`src/rtl/mem_stage.sv`:
```
// Pipeline memory stage: EX/MEM latch, data-cache request sequencing, MEM/WB latch.
// Define LLSC_EN to enable the one-entry link register for LL/SC.
module mem_stage #(
    parameter int WORD_W = 32,
    parameter int REG_W  = 5
) (
    input  logic              CLK,
    input  logic              nRST,
    input  logic              ihit,
    input  logic              flush,
    input  logic [WORD_W-1:0] ex_aluout,
    input  logic [WORD_W-1:0] ex_rtdat,
    input  logic [WORD_W-1:0] ex_npc,
    input  logic              ex_dren,
    input  logic              ex_dwen,
    input  logic              ex_datomic,
    input  logic              ex_regwr,
    input  logic [1:0]        ex_regsel,
    input  logic [REG_W-1:0]  ex_regdst,
    input  logic              dhit,
    input  logic [WORD_W-1:0] dmemload,
    output logic              dmemREN,
    output logic              dmemWEN,
    output logic              datomic,
    output logic [WORD_W-1:0] dmemaddr,
    output logic [WORD_W-1:0] dmemstore,
    output logic              mem_stall,
    output logic              wb_regwr,
    output logic [REG_W-1:0]  wb_regdst,
    output logic [WORD_W-1:0] wb_wdat
);

`ifdef LLSC_EN
    localparam bit LLSC = 1'b1;
`else
    localparam bit LLSC = 1'b0;
`endif

    typedef enum logic [1:0] {IDLE, ACCESS, HOLD} state_t;

    state_t              state_q, state_d;
    logic [WORD_W-1:0]   aluout_q, aluout_d, rtdat_q, rtdat_d, npc_q, npc_d;
    logic                dren_q, dren_d, dwen_q, dwen_d, datomic_q, datomic_d;
    logic                regwr_q, regwr_d, sc_fail_q, sc_fail_d;
    logic [1:0]          regsel_q, regsel_d;
    logic [REG_W-1:0]    regdst_q, regdst_d;
    logic [WORD_W-1:0]   hold_q, hold_d;
    logic                link_valid_q, link_valid_d;
    logic [WORD_W-1:0]   link_addr_q, link_addr_d;
    logic                wb_regwr_q, wb_regwr_d;
    logic [REG_W-1:0]    wb_regdst_q, wb_regdst_d;
    logic [WORD_W-1:0]   wb_wdat_q, wb_wdat_d;

    logic              advance, op_ld, op_st, in_access, done, sc_fail_new, cap_mem;
    logic [WORD_W-1:0] ld_data, wdat_sel;

    always_comb begin
        in_access = (state_q == ACCESS);
        op_st     = dwen_q;
        op_ld     = dren_q & ~dwen_q;
        mem_stall = in_access & ~dhit;
        advance   = ihit & ~mem_stall;
        done      = in_access & dhit;

        dmemREN   = in_access & op_ld;
        dmemWEN   = in_access & op_st;
        datomic   = in_access & datomic_q;
        dmemaddr  = aluout_q;
        dmemstore = rtdat_q;

        ld_data = (state_q == HOLD) ? hold_q : dmemload;
        case (regsel_q)
            2'd1:    wdat_sel = ld_data;
            2'd2:    wdat_sel = npc_q;
            default: wdat_sel = aluout_q;
        endcase
        if (op_st & datomic_q)
            wdat_sel = {{(WORD_W-1){1'b0}}, ~sc_fail_q};
    end

    // Link register is updated when the access completes, so an SC captured on the
    // same edge as its LL's completion sees the new link via the _d values.
    always_comb begin
        link_valid_d = link_valid_q;
        link_addr_d  = link_addr_q;
        if (done) begin
            if (op_ld & datomic_q) begin
                link_valid_d = 1'b1;
                link_addr_d  = aluout_q;
            end else if (op_st & (datomic_q | (aluout_q == link_addr_q))) begin
                link_valid_d = 1'b0;
            end
        end
        sc_fail_new = LLSC & ex_dwen & ex_datomic
                      & ~(link_valid_d & (link_addr_d == ex_aluout));
        cap_mem     = ~flush & (ex_dren | ex_dwen) & ~sc_fail_new;
    end

    always_comb begin
        aluout_d  = aluout_q;
        rtdat_d   = rtdat_q;
        npc_d     = npc_q;
        dren_d    = dren_q;
        dwen_d    = dwen_q;
        datomic_d = datomic_q;
        regwr_d   = regwr_q;
        sc_fail_d = sc_fail_q;
        regsel_d  = regsel_q;
        regdst_d  = regdst_q;
        hold_d    = hold_q;
        state_d   = state_q;
        wb_regwr_d  = wb_regwr_q;
        wb_regdst_d = wb_regdst_q;
        wb_wdat_d   = wb_wdat_q;

        if (done & ~ihit)
            hold_d = dmemload;

        if (advance) begin
            wb_regwr_d  = regwr_q;
            wb_regdst_d = regdst_q;
            wb_wdat_d   = wdat_sel;
            state_d     = cap_mem ? ACCESS : IDLE;
            if (flush) begin
                aluout_d  = '0;
                rtdat_d   = '0;
                npc_d     = '0;
                dren_d    = 1'b0;
                dwen_d    = 1'b0;
                datomic_d = 1'b0;
                regwr_d   = 1'b0;
                sc_fail_d = 1'b0;
                regsel_d  = 2'd0;
                regdst_d  = '0;
            end else begin
                aluout_d  = ex_aluout;
                rtdat_d   = ex_rtdat;
                npc_d     = ex_npc;
                dren_d    = ex_dren;
                dwen_d    = ex_dwen;
                datomic_d = ex_datomic & LLSC;
                regwr_d   = ex_regwr;
                sc_fail_d = sc_fail_new;
                regsel_d  = ex_regsel;
                regdst_d  = ex_regdst;
            end
        end else if (done) begin
            state_d = HOLD;
        end
    end

    always_ff @(posedge CLK or negedge nRST) begin
        if (!nRST) begin
            state_q      <= IDLE;
            aluout_q     <= '0;
            rtdat_q      <= '0;
            npc_q        <= '0;
            dren_q       <= 1'b0;
            dwen_q       <= 1'b0;
            datomic_q    <= 1'b0;
            regwr_q      <= 1'b0;
            sc_fail_q    <= 1'b0;
            regsel_q     <= 2'd0;
            regdst_q     <= '0;
            hold_q       <= '0;
            link_valid_q <= 1'b0;
            link_addr_q  <= '0;
            wb_regwr_q   <= 1'b0;
            wb_regdst_q  <= '0;
            wb_wdat_q    <= '0;
        end else begin
            state_q      <= state_d;
            aluout_q     <= aluout_d;
            rtdat_q      <= rtdat_d;
            npc_q        <= npc_d;
            dren_q       <= dren_d;
            dwen_q       <= dwen_d;
            datomic_q    <= datomic_d;
            regwr_q      <= regwr_d;
            sc_fail_q    <= sc_fail_d;
            regsel_q     <= regsel_d;
            regdst_q     <= regdst_d;
            hold_q       <= hold_d;
            link_valid_q <= link_valid_d;
            link_addr_q  <= link_addr_d;
            wb_regwr_q   <= wb_regwr_d;
            wb_regdst_q  <= wb_regdst_d;
            wb_wdat_q    <= wb_wdat_d;
        end
    end

    assign wb_regwr  = wb_regwr_q;
    assign wb_regdst = wb_regdst_q;
    assign wb_wdat   = wb_wdat_q;

endmodule
```
`config.mk`:
```
export PLATFORM = ihp-sg13g2
export DESIGN_NAME = mem_stage
export DESIGN_NICKNAME = d
export VERILOG_FILES = /design/src/rtl/mem_stage.sv
export SDC_FILE = /design/constraint.sdc
export NUM_CORES = 1
export LEC_CHECK = 0
export BUFFER_PORTS_ARGS = -buffer_cell sg13g2_buf_2
export CAP_MARGIN = 20
export CORE_MARGIN = 20
export CORE_UTILIZATION = 58
export DETAILED_ROUTE_END_ITERATION = 8
export PLACE_DENSITY = 0.95
export SYNTH_ARGS = -nofsm -noshare
export SYNTH_HDL_FRONTEND = slang
export SYNTH_SLANG_ARGS = --single-unit
```
`constraint.sdc`:
```
create_clock -name CLK -period 2.4 [get_ports CLK]
set_input_delay 0.12 -clock CLK [delete_from_list [all_inputs] [get_ports CLK]]
set_output_delay 0.12 -clock CLK [all_outputs]
set_load 0.05 [all_outputs]
```
# Yosys cells after proc, flatten, opt, wreduce, memory -nomap -nowiden
# Index checks and enable logic that the tools add are counted.
[word_totals]
regBits = 178
inputBits = 144
output_inout_bits = 106
word_cells = 45
[op_classes]
eq_ne = 4
mux = 13
bitwise_logic = 14
n_reduce_logical = 1
[ops]
columns = ["operator", "count"]
rows = [
  ["two-way mux 32 bit", 4],
  ["case mux 32 bit (2 select lines)", 1],
  ["bitwise AND 1 bit", 8],
  ["two-way mux 2 bit", 3],
  ["two-way mux 5 bit", 1],
  ["inverter 1 bit", 5],
  ["equality test 2 x 1 -> 1 bit, second input constant", 2],
  ["equality test 2 bit, second input constant", 2],
  ["two-way mux 1 bit", 4],
  ["nonzero test 2 bit", 1],
  ["OR 1 bit", 1],
]

# Depth between registers and ports, before layout
# Gate-level depths: netlist (run 1).
[depth]
ltp_word = 5
ltp_mapped = 7
mapped_depth_nobuf = 4

# Worst setup path after synthesis (run 1)
# No wires, ideal clock.
[synth_path]
path_type = "register to register"
start = "register state_q[1]"
end = "register state_q[0]"
setup_ns = 0.124
arrival_ns = 0.864
t_required_ns = 2.276
setup_slack_ns = 1.412
path_stages_with_launch = 5
path_buffers = 0
period_less_slack_ns = 0.988
cell_sequence = "dfrbpq_1 > nand2b_2 > nor2_1 > o21ai_1 > a21oi_1"
[synth_via]
elab_chain_cells = 5
word_cells_on_any_way = 7
classes_between = "eq/ne (1); mux (1); bitwise (4); reduce/logical (1)"
[synth_lines]
columns = ["element", "line", "rtl"]
rows = [
  ["start, declared", "41", "state_t state_q, state_d;"],
  ["start signal, assigned", "172", "state_q <= state_d;"],
  ["equality test 2 x 1 -> 1 bit *", "58", "in_access = (state_q == ACCESS);"],
  ["bitwise AND 1 bit *", "61", "mem_stall = in_access & ~dhit;"],
  ["via mem_stall", "27", "output logic mem_stall,"],
  ["inverter 1 bit *", "62", "advance = ihit & ~mem_stall;"],
  ["bitwise AND 1 bit *", "62", ""],
  ["two-way mux 2 bit / nonzero test 2 bit (equally long branches)", "-", ""],
]
# Mark *: on every way through the listed nets, which the timed path passes. The rest lies on a longest branch.
# A chain may end at the register's enable or synchronous reset.

# Worst setup path after layout (run 1)
[layout_path]
start = "register state_q[1]"
end = "register rtdat_q[8], in the netlist dmemstore[8]"
[layout_via]
elab_chain_cells = 4
[layout_lines]
columns = ["element", "line", "rtl"]
rows = [
  ["equality test 2 x 1 -> 1 bit", "58", ""],
  ["bitwise AND 1 bit", "61", ""],
  ["inverter 1 bit", "62", ""],
  ["bitwise AND 1 bit", "62", ""],
  ["end signal, assigned", "174", "rtdat_q <= rtdat_d;"],
  ["end, declared", "42", "logic [WORD_W-1:0] aluout_q, aluout_d, rtdat_q, rtdat_d, npc_q, npc_d;"],
]
# No other way between the ends.

==> reports/results.txt, run 1 <==
Clock Skew: 0.00862 ns
Clock Pin Slew Worst Setup and Hold Paths: 0.03 ns
pins over their fanout limit: 1
Diodes inserted: 0
Area after DPL: 18100 sq um
XOR/XNOR Fraction of Synth Area: 0%
most common cell in the netlist: dfrbpq_1
largest net degree at the start of global routing: 17
clock sink total: 178
mux cell area share after synthesis: 7.97%
Post-DP HPWL: 27900 um
combinational power share: 17.9%
r2r setup slk: 0.65 ns
All-Layer GR Usage: 14.5%
largest family of logic cells by synthesized area: simple AND/OR/NAND/NOR gates
sw frac: 23.6%
Metal4 wire length: 5550 um
Compound-Gate Fraction of Synth Area: 12.8%
simple-gate share of the synthesized area: 16.3%
Required @ worst endpoint: 2.63 ns
Rows: 43
Critical Path AT: 1.98 ns
H-tree levels: 5
Leakage: 541 nW
syn_area_per_cell: 18.7 sq um
CTS tree: done
initial core utilization: 59.4%
Final setup viols: 0
sequential fraction of the synthesis area: 54.7%
initial antenna violation count: 0
Mapped Nets: 994
crit-path max FO: 8
DR WL/cell: 34.0 um
Post-Syn Area: 15900 sq um
routability cong.: 0.602
Core ar.: 26800 sq um
# fillers: 880
Synth warnings: 1
reg2reg start: state_q[1]$_DFFE_PN0P_
GRT overflow: 0
class of the most critical setup path: reg -> reg
most common flop cell mapped by yosys: dfrbpq_1
Peak supply drop: 3.86 mV
minimum clock period: 1.75 ns
WHS Path Cells: 4
Worst R2R Path Depth: 7
vias in the first global route: 8727
share of layout cells above drive strength 1: 22.5%
io pins: 250
first-pass GRT wire length: 68000 um
Reg-to-Reg End: dmemstore[8]$_DFFE_PN0P_
WL final: 46700 um
Worst Hold Path EP: state_q[0]$_DFFE_PN0P_
Fmax achieved: 570 MHz
Synth top area share: 54.7%
Internal: 7.41 mW
status: finished, violations left
port bufs: 247
Hold Fails Final Rpt: 0
worst slew pin tran: 0.709 ns
cells after synthesis: 850
Clock Path Buffers: 3
Pwr Total: 9.70 mW
Synth area leaders: dfrbpq_1 55%, nand2b_1 8.1%, mux2_1 8.0%
Flop pwr share: 51.0%
fin nets: 1505
Tap Count: 0
RSZ-0062 raised after global routing: false
Routed Antenna Nets: 0
post-DR vias/cell: 6.57
Post-synth top cells: 178 x dfrbpq_1, 170 x nand2_1, 142 x nand2b_1
hold wc startpoint: dhit
worst hold path class: in -> reg
Netlist cell types: 19
Inserted Clock Buffers: 49
Max-slew headroom: 71.7%
via count: 9025
Clock power frac: 31.1%
P_sw: 2.29 mW
Root Buffer: buf_8
Metal2 wire length: 23800 um
DRT Pass-1 Iters: 4
Seq cells post-synth: 178
Crit. End Element: register
area added between synthesis and finish: 37.6%
Metal3 wire len: 17300 um
CTS resizes: 0
Die X: 206 um
Pwr Density: 442 nW/um^2
failing checks: fanout limit
Max-cap violations: 0
drt first-iter violations: 794
Min Hold Slack: 0.0429 ns
setup TNS: 0 ns
post-synth top area cell: dfrbpq_1
fin area: 21900 sq um
Post-route DRC: 0
period utilization: 73.1%
Clock Latency Late Sink: 0.38 ns
Die ar.: 42300 sq um
die height: 206 um
Max Slew Vio Count: 0
CP Launch Type: register
==> sequential cells by signal (all words and copies together), names as in the netlist, 2 cells and up <==
name,flops
hold_q,32
dmemaddr,32
wb_regdst,5
regsel_q,2
regdst_q,5
state_q,2
dmemstore,32
npc_q,32
wb_wdat,32
==> power by group through the flow <==
stage                     logic (mW)  registers (mW)  clock network, mW
after global placement          1.47            4.93                  0
after CTS                       1.67            4.93               2.98
after floorplan                0.682            5.31                  0
after detailed placement        1.52            4.95                  0
after global routing            1.83            4.98               3.15
final                           1.73            4.95               3.02
==> logic make-up (layout without fill, tap and decap cells) <==
family          Yosys count  count (layout)
mux                      70              70
flops                   178             178
simple gates            321             321
compound gates          205             205
buf+inv                  75             598
other cells               1               1
==> cell type report <==
cell class                      count  area (sq um)  share of cell area, %
Clock buffer                       49          1500                   6.86
Clock inverter                     14          76.2                  0.348
Inverter                            3          16.3                 0.0745
Multi-Input combinational cell    596          5910                   26.9
Sequential cell                   178          8720                   39.8
Tie cell                            1          7.26                 0.0331
Timing Repair Buffer              532          5700                   26.0
==> cell usage in the layout, fill, tap and decap left out, drive strengths merged <==
master       instances
o21ai              140
buf                442
dlygate4sd3        139
nand2b             143
nor2b                1
and2                 1
a221oi              32
mux2                70
tielo                1
dfrbpq             178
nor3                 2
inv                 17
nand2              170
a21oi               33
nor2                 4
==> timing repair <==
item	4_1_cts	5_1_grt
hold buffers	139	0
setup buffers	0	0
endpoints found under the hold margin	140	0
==> per-stage QoR <==
| stage | util (%) | cells | setup slack, ns |
|---|---|---|---|
| final | 81.7 | 1373 | 0.646 |
| after global routing | 81.7 | 1373 | 0.567 |
| after CTS | 81.7 | 1373 | 0.704 |
| after detailed placement | 67.4 | 1171 | 0.714 |
| after global placement | 67.4 | 1171 | 0.786 |
| after floorplan | - | 850 | 1.41 |
==> routing by layer <==
layer | global-route usage, % | up-vias | share of wire, %
Metal5 | 0 | - | 0.066
Metal2 | 39.3 | 4274 | 51
Metal4 | 3.19 | 4 | 12
Metal1 | - | 4069 | -
Metal3 | 18.6 | 678 | 37
==> how the worst max path moves through the flow <==
stage                                      start                        end  cells past startpoint
after floorplan           state_q[1]$_DFFE_PN0P_     state_q[0]$_DFFE_PN0P_                      4
after global routing      state_q[1]$_DFFE_PN0P_    dmemaddr[9]$_DFFE_PN0P_                      7
after CTS                 state_q[1]$_DFFE_PN0P_   dmemaddr[10]$_DFFE_PN0P_                      7
after detailed placement  state_q[1]$_DFFE_PN0P_  dmemstore[17]$_DFFE_PN0P_                      7
after global placement    state_q[1]$_DFFE_PN0P_   dmemstore[1]$_DFFE_PN0P_                      7
final                     state_q[1]$_DFFE_PN0P_   dmemstore[8]$_DFFE_PN0P_                      7
==> worst max-delay path: stages, from the launching register on <==
cell,delay [ns]
dfrbpq_1,0.19
nand2b_2,0.15
o21ai_1,0.58
buf_8,0.23
buf_4,0.12
buf_1,0.14
nand2_1,0.12
o21ai_1,0.08
No activity file was read; power rests on OpenSTA's default activity.
==> run 2: changes to the inputs <==
--- a/config.mk
+++ b/config.mk
@@ -8,9 +8,9 @@
 export BUFFER_PORTS_ARGS = -buffer_cell sg13g2_buf_2
 export CAP_MARGIN = 20
 export CORE_MARGIN = 20
-export CORE_UTILIZATION = 58
+export CORE_UTILIZATION = 49
 export DETAILED_ROUTE_END_ITERATION = 8
-export PLACE_DENSITY = 0.95
+export PLACE_DENSITY = 0.87
 export SYNTH_ARGS = -nofsm -noshare
 export SYNTH_HDL_FRONTEND = slang
 export SYNTH_SLANG_ARGS = --single-unit
==> constraint.sdc (replaced) <==
create_clock -name CLK -period 1.6 [get_ports CLK]
set_input_delay 0.08 -clock CLK [delete_from_list [all_inputs] [get_ports CLK]]
set_output_delay 0.08 -clock CLK [all_outputs]
set_load 0.05 [all_outputs]
==> run 2 against run 1 <==
Against the previous run: the run still ends with fanout limit unresolved; critical path type unchanged; critical path depth is 1 lower; largest cell class unchanged; clock power is 48% higher; non-clock buffer count up 10; fmax increased by 19%.
==> reports/results.txt, run 2 (synthesis gave the netlist of run 1 again) <==
most frequent CP cell: dlygate4sd3_1
Clock Path Buffers: 3 (unchanged)
commonest non-fill, non-tap cells in the layout: 270 x buf_2, 178 x dfrbpq_1, 170 x nand2_1
class of the most critical setup path: reg -> reg
CP Launch Type: register
initial antenna violation count: 0 (unchanged)
Metal2 wire length: 22400 um (-5.9%)
Max-slew headroom: 89.6% (+18 points)
drt first-iter violations: 598 (-25%)
Die X: 220 um (+7.1%)
H-tree levels: 5 (unchanged)
Post-DP HPWL: 28600 um (+2.6%)
status: finished, violations left
Core ar.: 31300 sq um (+17%)
worst slew pin tran: 0.260 ns (-0.449 ns)
Pwr Total: 14.4 mW (+49%)
Critical Path AT: 1.73 ns (-0.25 ns)
Diodes inserted: 0 (unchanged)
setup TNS: 0 ns (unchanged)
Die ar.: 48500 sq um (+15%)
Hold Fails Final Rpt: 0 (unchanged)
WL final: 43000 um (-8.1%)
CP Cell Sequence: nand2b_2, nor2_1, o21ai_1, dlygate4sd3_1, a21oi_1, dlygate4sd3_1
Max-cap violations: 0 (unchanged)
routability cong.: 0.596 (-1.0%)
Final setup viols: 0 (unchanged)
initial core utilization: 50.9% (-8.5 points)
clock sink total: 178 (unchanged)
fin nets: 1515 (+0.66%)
delay of the slowest critical-path stage: 0.39 ns (-0.19 ns)
worst hold path class: in -> reg
RSZ-0062 raised after global routing: false
CTS tree: done
Clock Skew: 0.00623 ns (-0.00239 ns)
die height: 220 um (+7.1%)
Required @ worst endpoint: 1.85 ns (-0.78 ns)
Leakage: 804 nW (+49%)
setup ws final: 0.124 ns (-0.522 ns)
minimum clock period: 1.48 ns (-0.278 ns)
crit-path max FO: 5 (-3)
Tap Count: 0 (unchanged)
port bufs: 247 (unchanged)
# fillers: 1298 (+48%)
post-DR vias/cell: 6.02 (-8.4%)
first-pass GRT wire length: 63200 um (-7.1%)
Metal4 wire length: 2960 um (-47%)
most common cell after layout, fill and taps aside: buf_2
Crit-path slowest cell: dlygate4sd3_1
Min Hold Slack: 0.0566 ns (+0.0137 ns)
Root Buffer: buf_8
Crit. End Element: register
max layer used: Metal4
Post-route DRC: 0 (unchanged)
Routed Antenna Nets: 0 (unchanged)
vias in the first global route: 8364 (-4.2%)
Final Util: 70.2% (-12 points)
period utilization: 92.3% (+19 points)
Clock Pin Slew Worst Setup and Hold Paths: 0.03 ns (about the same)
Peak supply drop: 10.0 mV (+160%)
share of layout cells above drive strength 1: 23.3% (+0.78 points)
via count: 8330 (-7.7%)
pins over their fanout limit: 1 (unchanged)
DRT Pass-1 Iters: 5 (+1)
All-Layer GR Usage: 11.6% (-3.0 points)
Multi-input gate area: 5910 sq um (unchanged)
failing checks: fanout limit
Pwr Density: 656 nW/um^2 (+48%)
Rows: 46 (+7.0%)
Register Area: 8720 sq um (unchanged)
largest net degree at the start of global routing: 17 (unchanged)
post-place setup slack: 0.0545 ns (-0.659 ns)
Top delay family on crit path: buffers and inverters
Clock Latency Late Sink: 0.37 ns (about the same)
Inserted Clock Buffers: 49 (unchanged)
GRT overflow: 0 (unchanged)
Fmax achieved: 677 MHz (+19%)
io pins: 250 (unchanged)
Metal3 wire len: 17600 um (+1.3%)
Max Slew Vio Count: 0 (unchanged)
DR WL/cell: 31.1 um (-8.7%)
CP bufs+invs: 2 (-1)
area added between synthesis and finish: 37.9%
-- run 2: metal layers --
layer   GRT usage, %  up-vias
Metal1             -     4092
Metal3          16.5      374
Metal4          1.51        0
Metal2          30.0     3864
Metal5             0        -
-- run 2: worst paths after layout --
check	startpoint	end	slack, ns	cells past startpoint
worst max-delay path	state_q[1]$_DFFE_PN0P_	state_q[0]$_DFFE_PN0P_	0.12	6
worst min-delay path	flush	dmemaddr[3]$_DFFE_PN0P_	0.06	3
worst max register to register	state_q[1]$_DFFE_PN0P_	state_q[0]$_DFFE_PN0P_	0.12	6
worst min register to register	npc_q[0]$_DFFE_PN0P_	npc_q[0]$_DFFE_PN0P_	0.28	2
max in group asynchronous	nRST	wb_wdat[9]$_DFFE_PN0P_	0.64	5
min in group asynchronous	nRST	hold_q[24]$_DFFE_PN0P_	0.36	2
-- run 2: where the power goes --
part           switching [mW]  total [mW]  internal [mW]
Sequential              0.320        7.40           7.08
Combinational            1.51        2.55           1.05
Clock                    1.47        4.46           2.99
Total                    3.30        14.4           11.1
-- run 2: layout make-up --
cell class	count	area share (%)
multi-input cells	596	26.9
clock buffers	49	6.85
tie cells	1	0.0330
repair buffers	542	26.1
clock inverters	14	0.347
inverters	3	0.0743
flip-flops and latches	178	39.7
-- run 2: worst min-delay path, stage by stage --
cell,delay [ns]
buf_2,0.15
nand2b_1,0.11
o21ai_1,0.05
-- run 2: stage by stage --
stage | area (sq um) | cells
floorplan | 15900 | 850
global placement | 18000 | 1174
detailed placement | 18000 | 1175
CTS | 21900 | 1380
global route | 22000 | 1383
finish | 22000 | 1383
-- run 2: repair_timing --
item / CTS / global route
hold buffers: 142 / 0
setup buffers: 0 / 3
endpoints found under the setup margin: 0 / 25
gates resized for setup: 0 / 1
hold endpoints to repair: 141 / 0
==> run 3: changes to the inputs <==
--- a/config.mk
+++ b/config.mk
@@ -6,7 +6,8 @@
 export NUM_CORES = 1
 export LEC_CHECK = 0
 export BUFFER_PORTS_ARGS = -buffer_cell sg13g2_buf_2
-export CAP_MARGIN = 20
+export CAP_MARGIN = 10
+export CORE_ASPECT_RATIO = 1.1
 export CORE_MARGIN = 20
 export CORE_UTILIZATION = 49
 export DETAILED_ROUTE_END_ITERATION = 8
==> run 3 against run 2 <==
Against the previous run: design area decreased by 0.48%; register-to-register slack improved by 0.08 ns; combinational power about the same; clock skew decreased by 0.00057 ns; non-clock buffer count decreased by 11; largest power group unchanged; highest routed layer unchanged; sequential power about the same; worst setup slack improved by 0.079 ns; wire length decreased by 2.6%; sequential share of layout area increased by 0.19 points; hold slack got worse by 0.033 ns; sequential cell count unchanged; the run still ends with fanout limit unresolved.
==> reports/results.txt, run 3 (synthesis gave the netlist of run 1 again) <==
Pwr Density: 657 nW/um^2 (+0.12%)
Max Slew Vio Count: 0 (unchanged)
CP Launch Type: register
Fmax achieved: 716 MHz (+5.7%)
Clock Pin Slew Worst Setup and Hold Paths: 0.03 ns (about the same)
Final Util: 68.9% (-1.3 points)
worst slew pin tran: 0.298 ns (+0.0370 ns)
DRT Pass-1 Iters: 5 (unchanged)
period utilization: 87.3% (-5.0 points)
Core ar.: 31700 sq um (+1.4%)
postcts setup bufs: 0 (unchanged)
Clock Latency Late Sink: 0.37 ns (about the same)
Peak supply drop: 13.7 mV (+36%)
share of layout cells above drive strength 1: 22.8% (-0.47 points)
most common cell after layout, fill and taps aside: buf_2
Rows: 49 (+6.5%)
Diodes inserted: 0 (unchanged)
Clock Path Buffers: 3 (unchanged)
via count: 8435 (+1.3%)
Max-slew headroom: 88.1% (-1.5 points)
post-place setup slack: 0.259 ns (+0.204 ns)
Clock Skew: 0.00566 ns (-0.000575 ns)
class of the most critical setup path: reg -> reg
cts hold-fix bufs: 141 (-0.70%)
Post-route DRC: 0 (unchanged)
Die X: 212 um (-3.8%)
Pwr Total: 14.4 mW (-0.36%)
WL final: 41800 um (-2.6%)
setup TNS: 0 ns (unchanged)
DR WL/cell: 30.5 um (-1.8%)
CTS resizes: 0 (unchanged)
Required @ worst endpoint: 1.82 ns (-0.03 ns)
worst hold path class: in -> reg
CTS tree: done
drt first-iter violations: 677 (+13%)
setup ws final: 0.203 ns (+0.0793 ns)
failing checks: fanout limit
Crit. End Element: register
routability cong.: 0.595 (about the same)
Tap Count: 0 (unchanged)
Post-DP HPWL: 28000 um (-2.2%)
Hold Fails Final Rpt: 0 (unchanged)
All-Layer GR Usage: 11.4% (-0.18 points)
fin nets: 1504 (-0.73%)
first-pass GRT wire length: 62500 um (-1.0%)
area added between synthesis and finish: 37.2%
Leakage: 834 nW (+3.7%)
post-DR vias/cell: 6.15 (+2.1%)
Final setup viols: 0 (unchanged)
H-tree levels: 5 (unchanged)
crit-path max FO: 8 (+3)
Critical Path AT: 1.62 ns (-0.11 ns)
commonest non-fill, non-tap cells in the layout: 261 x buf_2, 178 x dfrbpq_1, 170 x nand2_1
minimum clock period: 1.40 ns (-0.0793 ns)
Die ar.: 48600 sq um (about the same)
clock sink total: 178 (unchanged)
vias in the first global route: 8452 (+1.1%)
largest net degree at the start of global routing: 17 (unchanged)
Routed Antenna Nets: 0 (unchanged)
Inserted Clock Buffers: 49 (unchanged)
Min Hold Slack: 0.0236 ns (-0.0329 ns)
initial core utilization: 50.2% (-0.71 points)
initial antenna violation count: 0 (unchanged)
pins over their fanout limit: 1 (unchanged)
io pins: 250 (unchanged)
GRT overflow: 0 (unchanged)
port bufs: 247 (unchanged)
status: finished, violations left
Max-cap violations: 0 (unchanged)
die height: 229 um (+4.0%)
RSZ-0062 raised after global routing: false
Root Buffer: buf_8
-- run 3: cell count changes in the layout (fill, tap and decap cells not counted), sizes merged --
cell         previous run  this run
dlygate4sd3           142       141
buf                   449       439
-- run 3: stage by stage --
stage | std cells | area, sq um
6_report | 1372 | 21900
5_1_grt | 1372 | 21900
4_1_cts | 1372 | 21900
3_5_place_dp | 1168 | 18000
3_3_place_gp | 1168 | 18000
2_1_floorplan | 850 | 15900
-- run 3: critical path, stage by stage (launching register included) --
cell and delay, ns:
dfrbpq_1 0.18, nand2b_2 0.15, o21ai_1 0.14, buf_1 0.19, buf_1 0.21, buf_1 0.18
nand2_1 0.10, o21ai_1 0.09
-- run 3: cell type report --
type                            count  area, sq um
Fill cell                        1346         9880
Sequential cell                   178         8720
Multi-Input combinational cell    596         5910
Timing Repair Buffer              531         5630
Clock buffer                       49         1500
Clock inverter                     14         76.2
Inverter                            3         16.3
Tie cell                            1         7.26
-- run 3: final timing paths --
check	endpoint	start	cells past startpoint	slack, ns
worst max-delay path	dmemaddr[20]$_DFFE_PN0P_	state_q[1]$_DFFE_PN0P_	7	0.20
worst min-delay path	npc_q[1]$_DFFE_PN0P_	flush	3	0.02
worst max register to register	dmemaddr[20]$_DFFE_PN0P_	state_q[1]$_DFFE_PN0P_	7	0.20
worst min register to register	wb_wdat[18]$_DFFE_PN0P_	wb_wdat[18]$_DFFE_PN0P_	2	0.28
max in group asynchronous	hold_q[19]$_DFFE_PN0P_	nRST	5	0.63
min in group asynchronous	regdst_q[4]$_DFFE_PN0P_	nRST	2	0.37
-- run 3: power by group --
| group | internal [mW] | switching (mW) | total, mW |
|---|---|---|---|
| combinational | 1.03 | 1.49 | 2.52 |
| clock | 2.99 | 1.45 | 4.44 |
| sequential | 7.08 | 0.320 | 7.40 |
-- run 3: routing by layer --
metal / wire length (um) / global-route usage (%)
Metal3: 17300 / 16.4
Metal4: 3120 / 0.740
Metal5: 0 / 0
Metal2: 21400 / 30.2
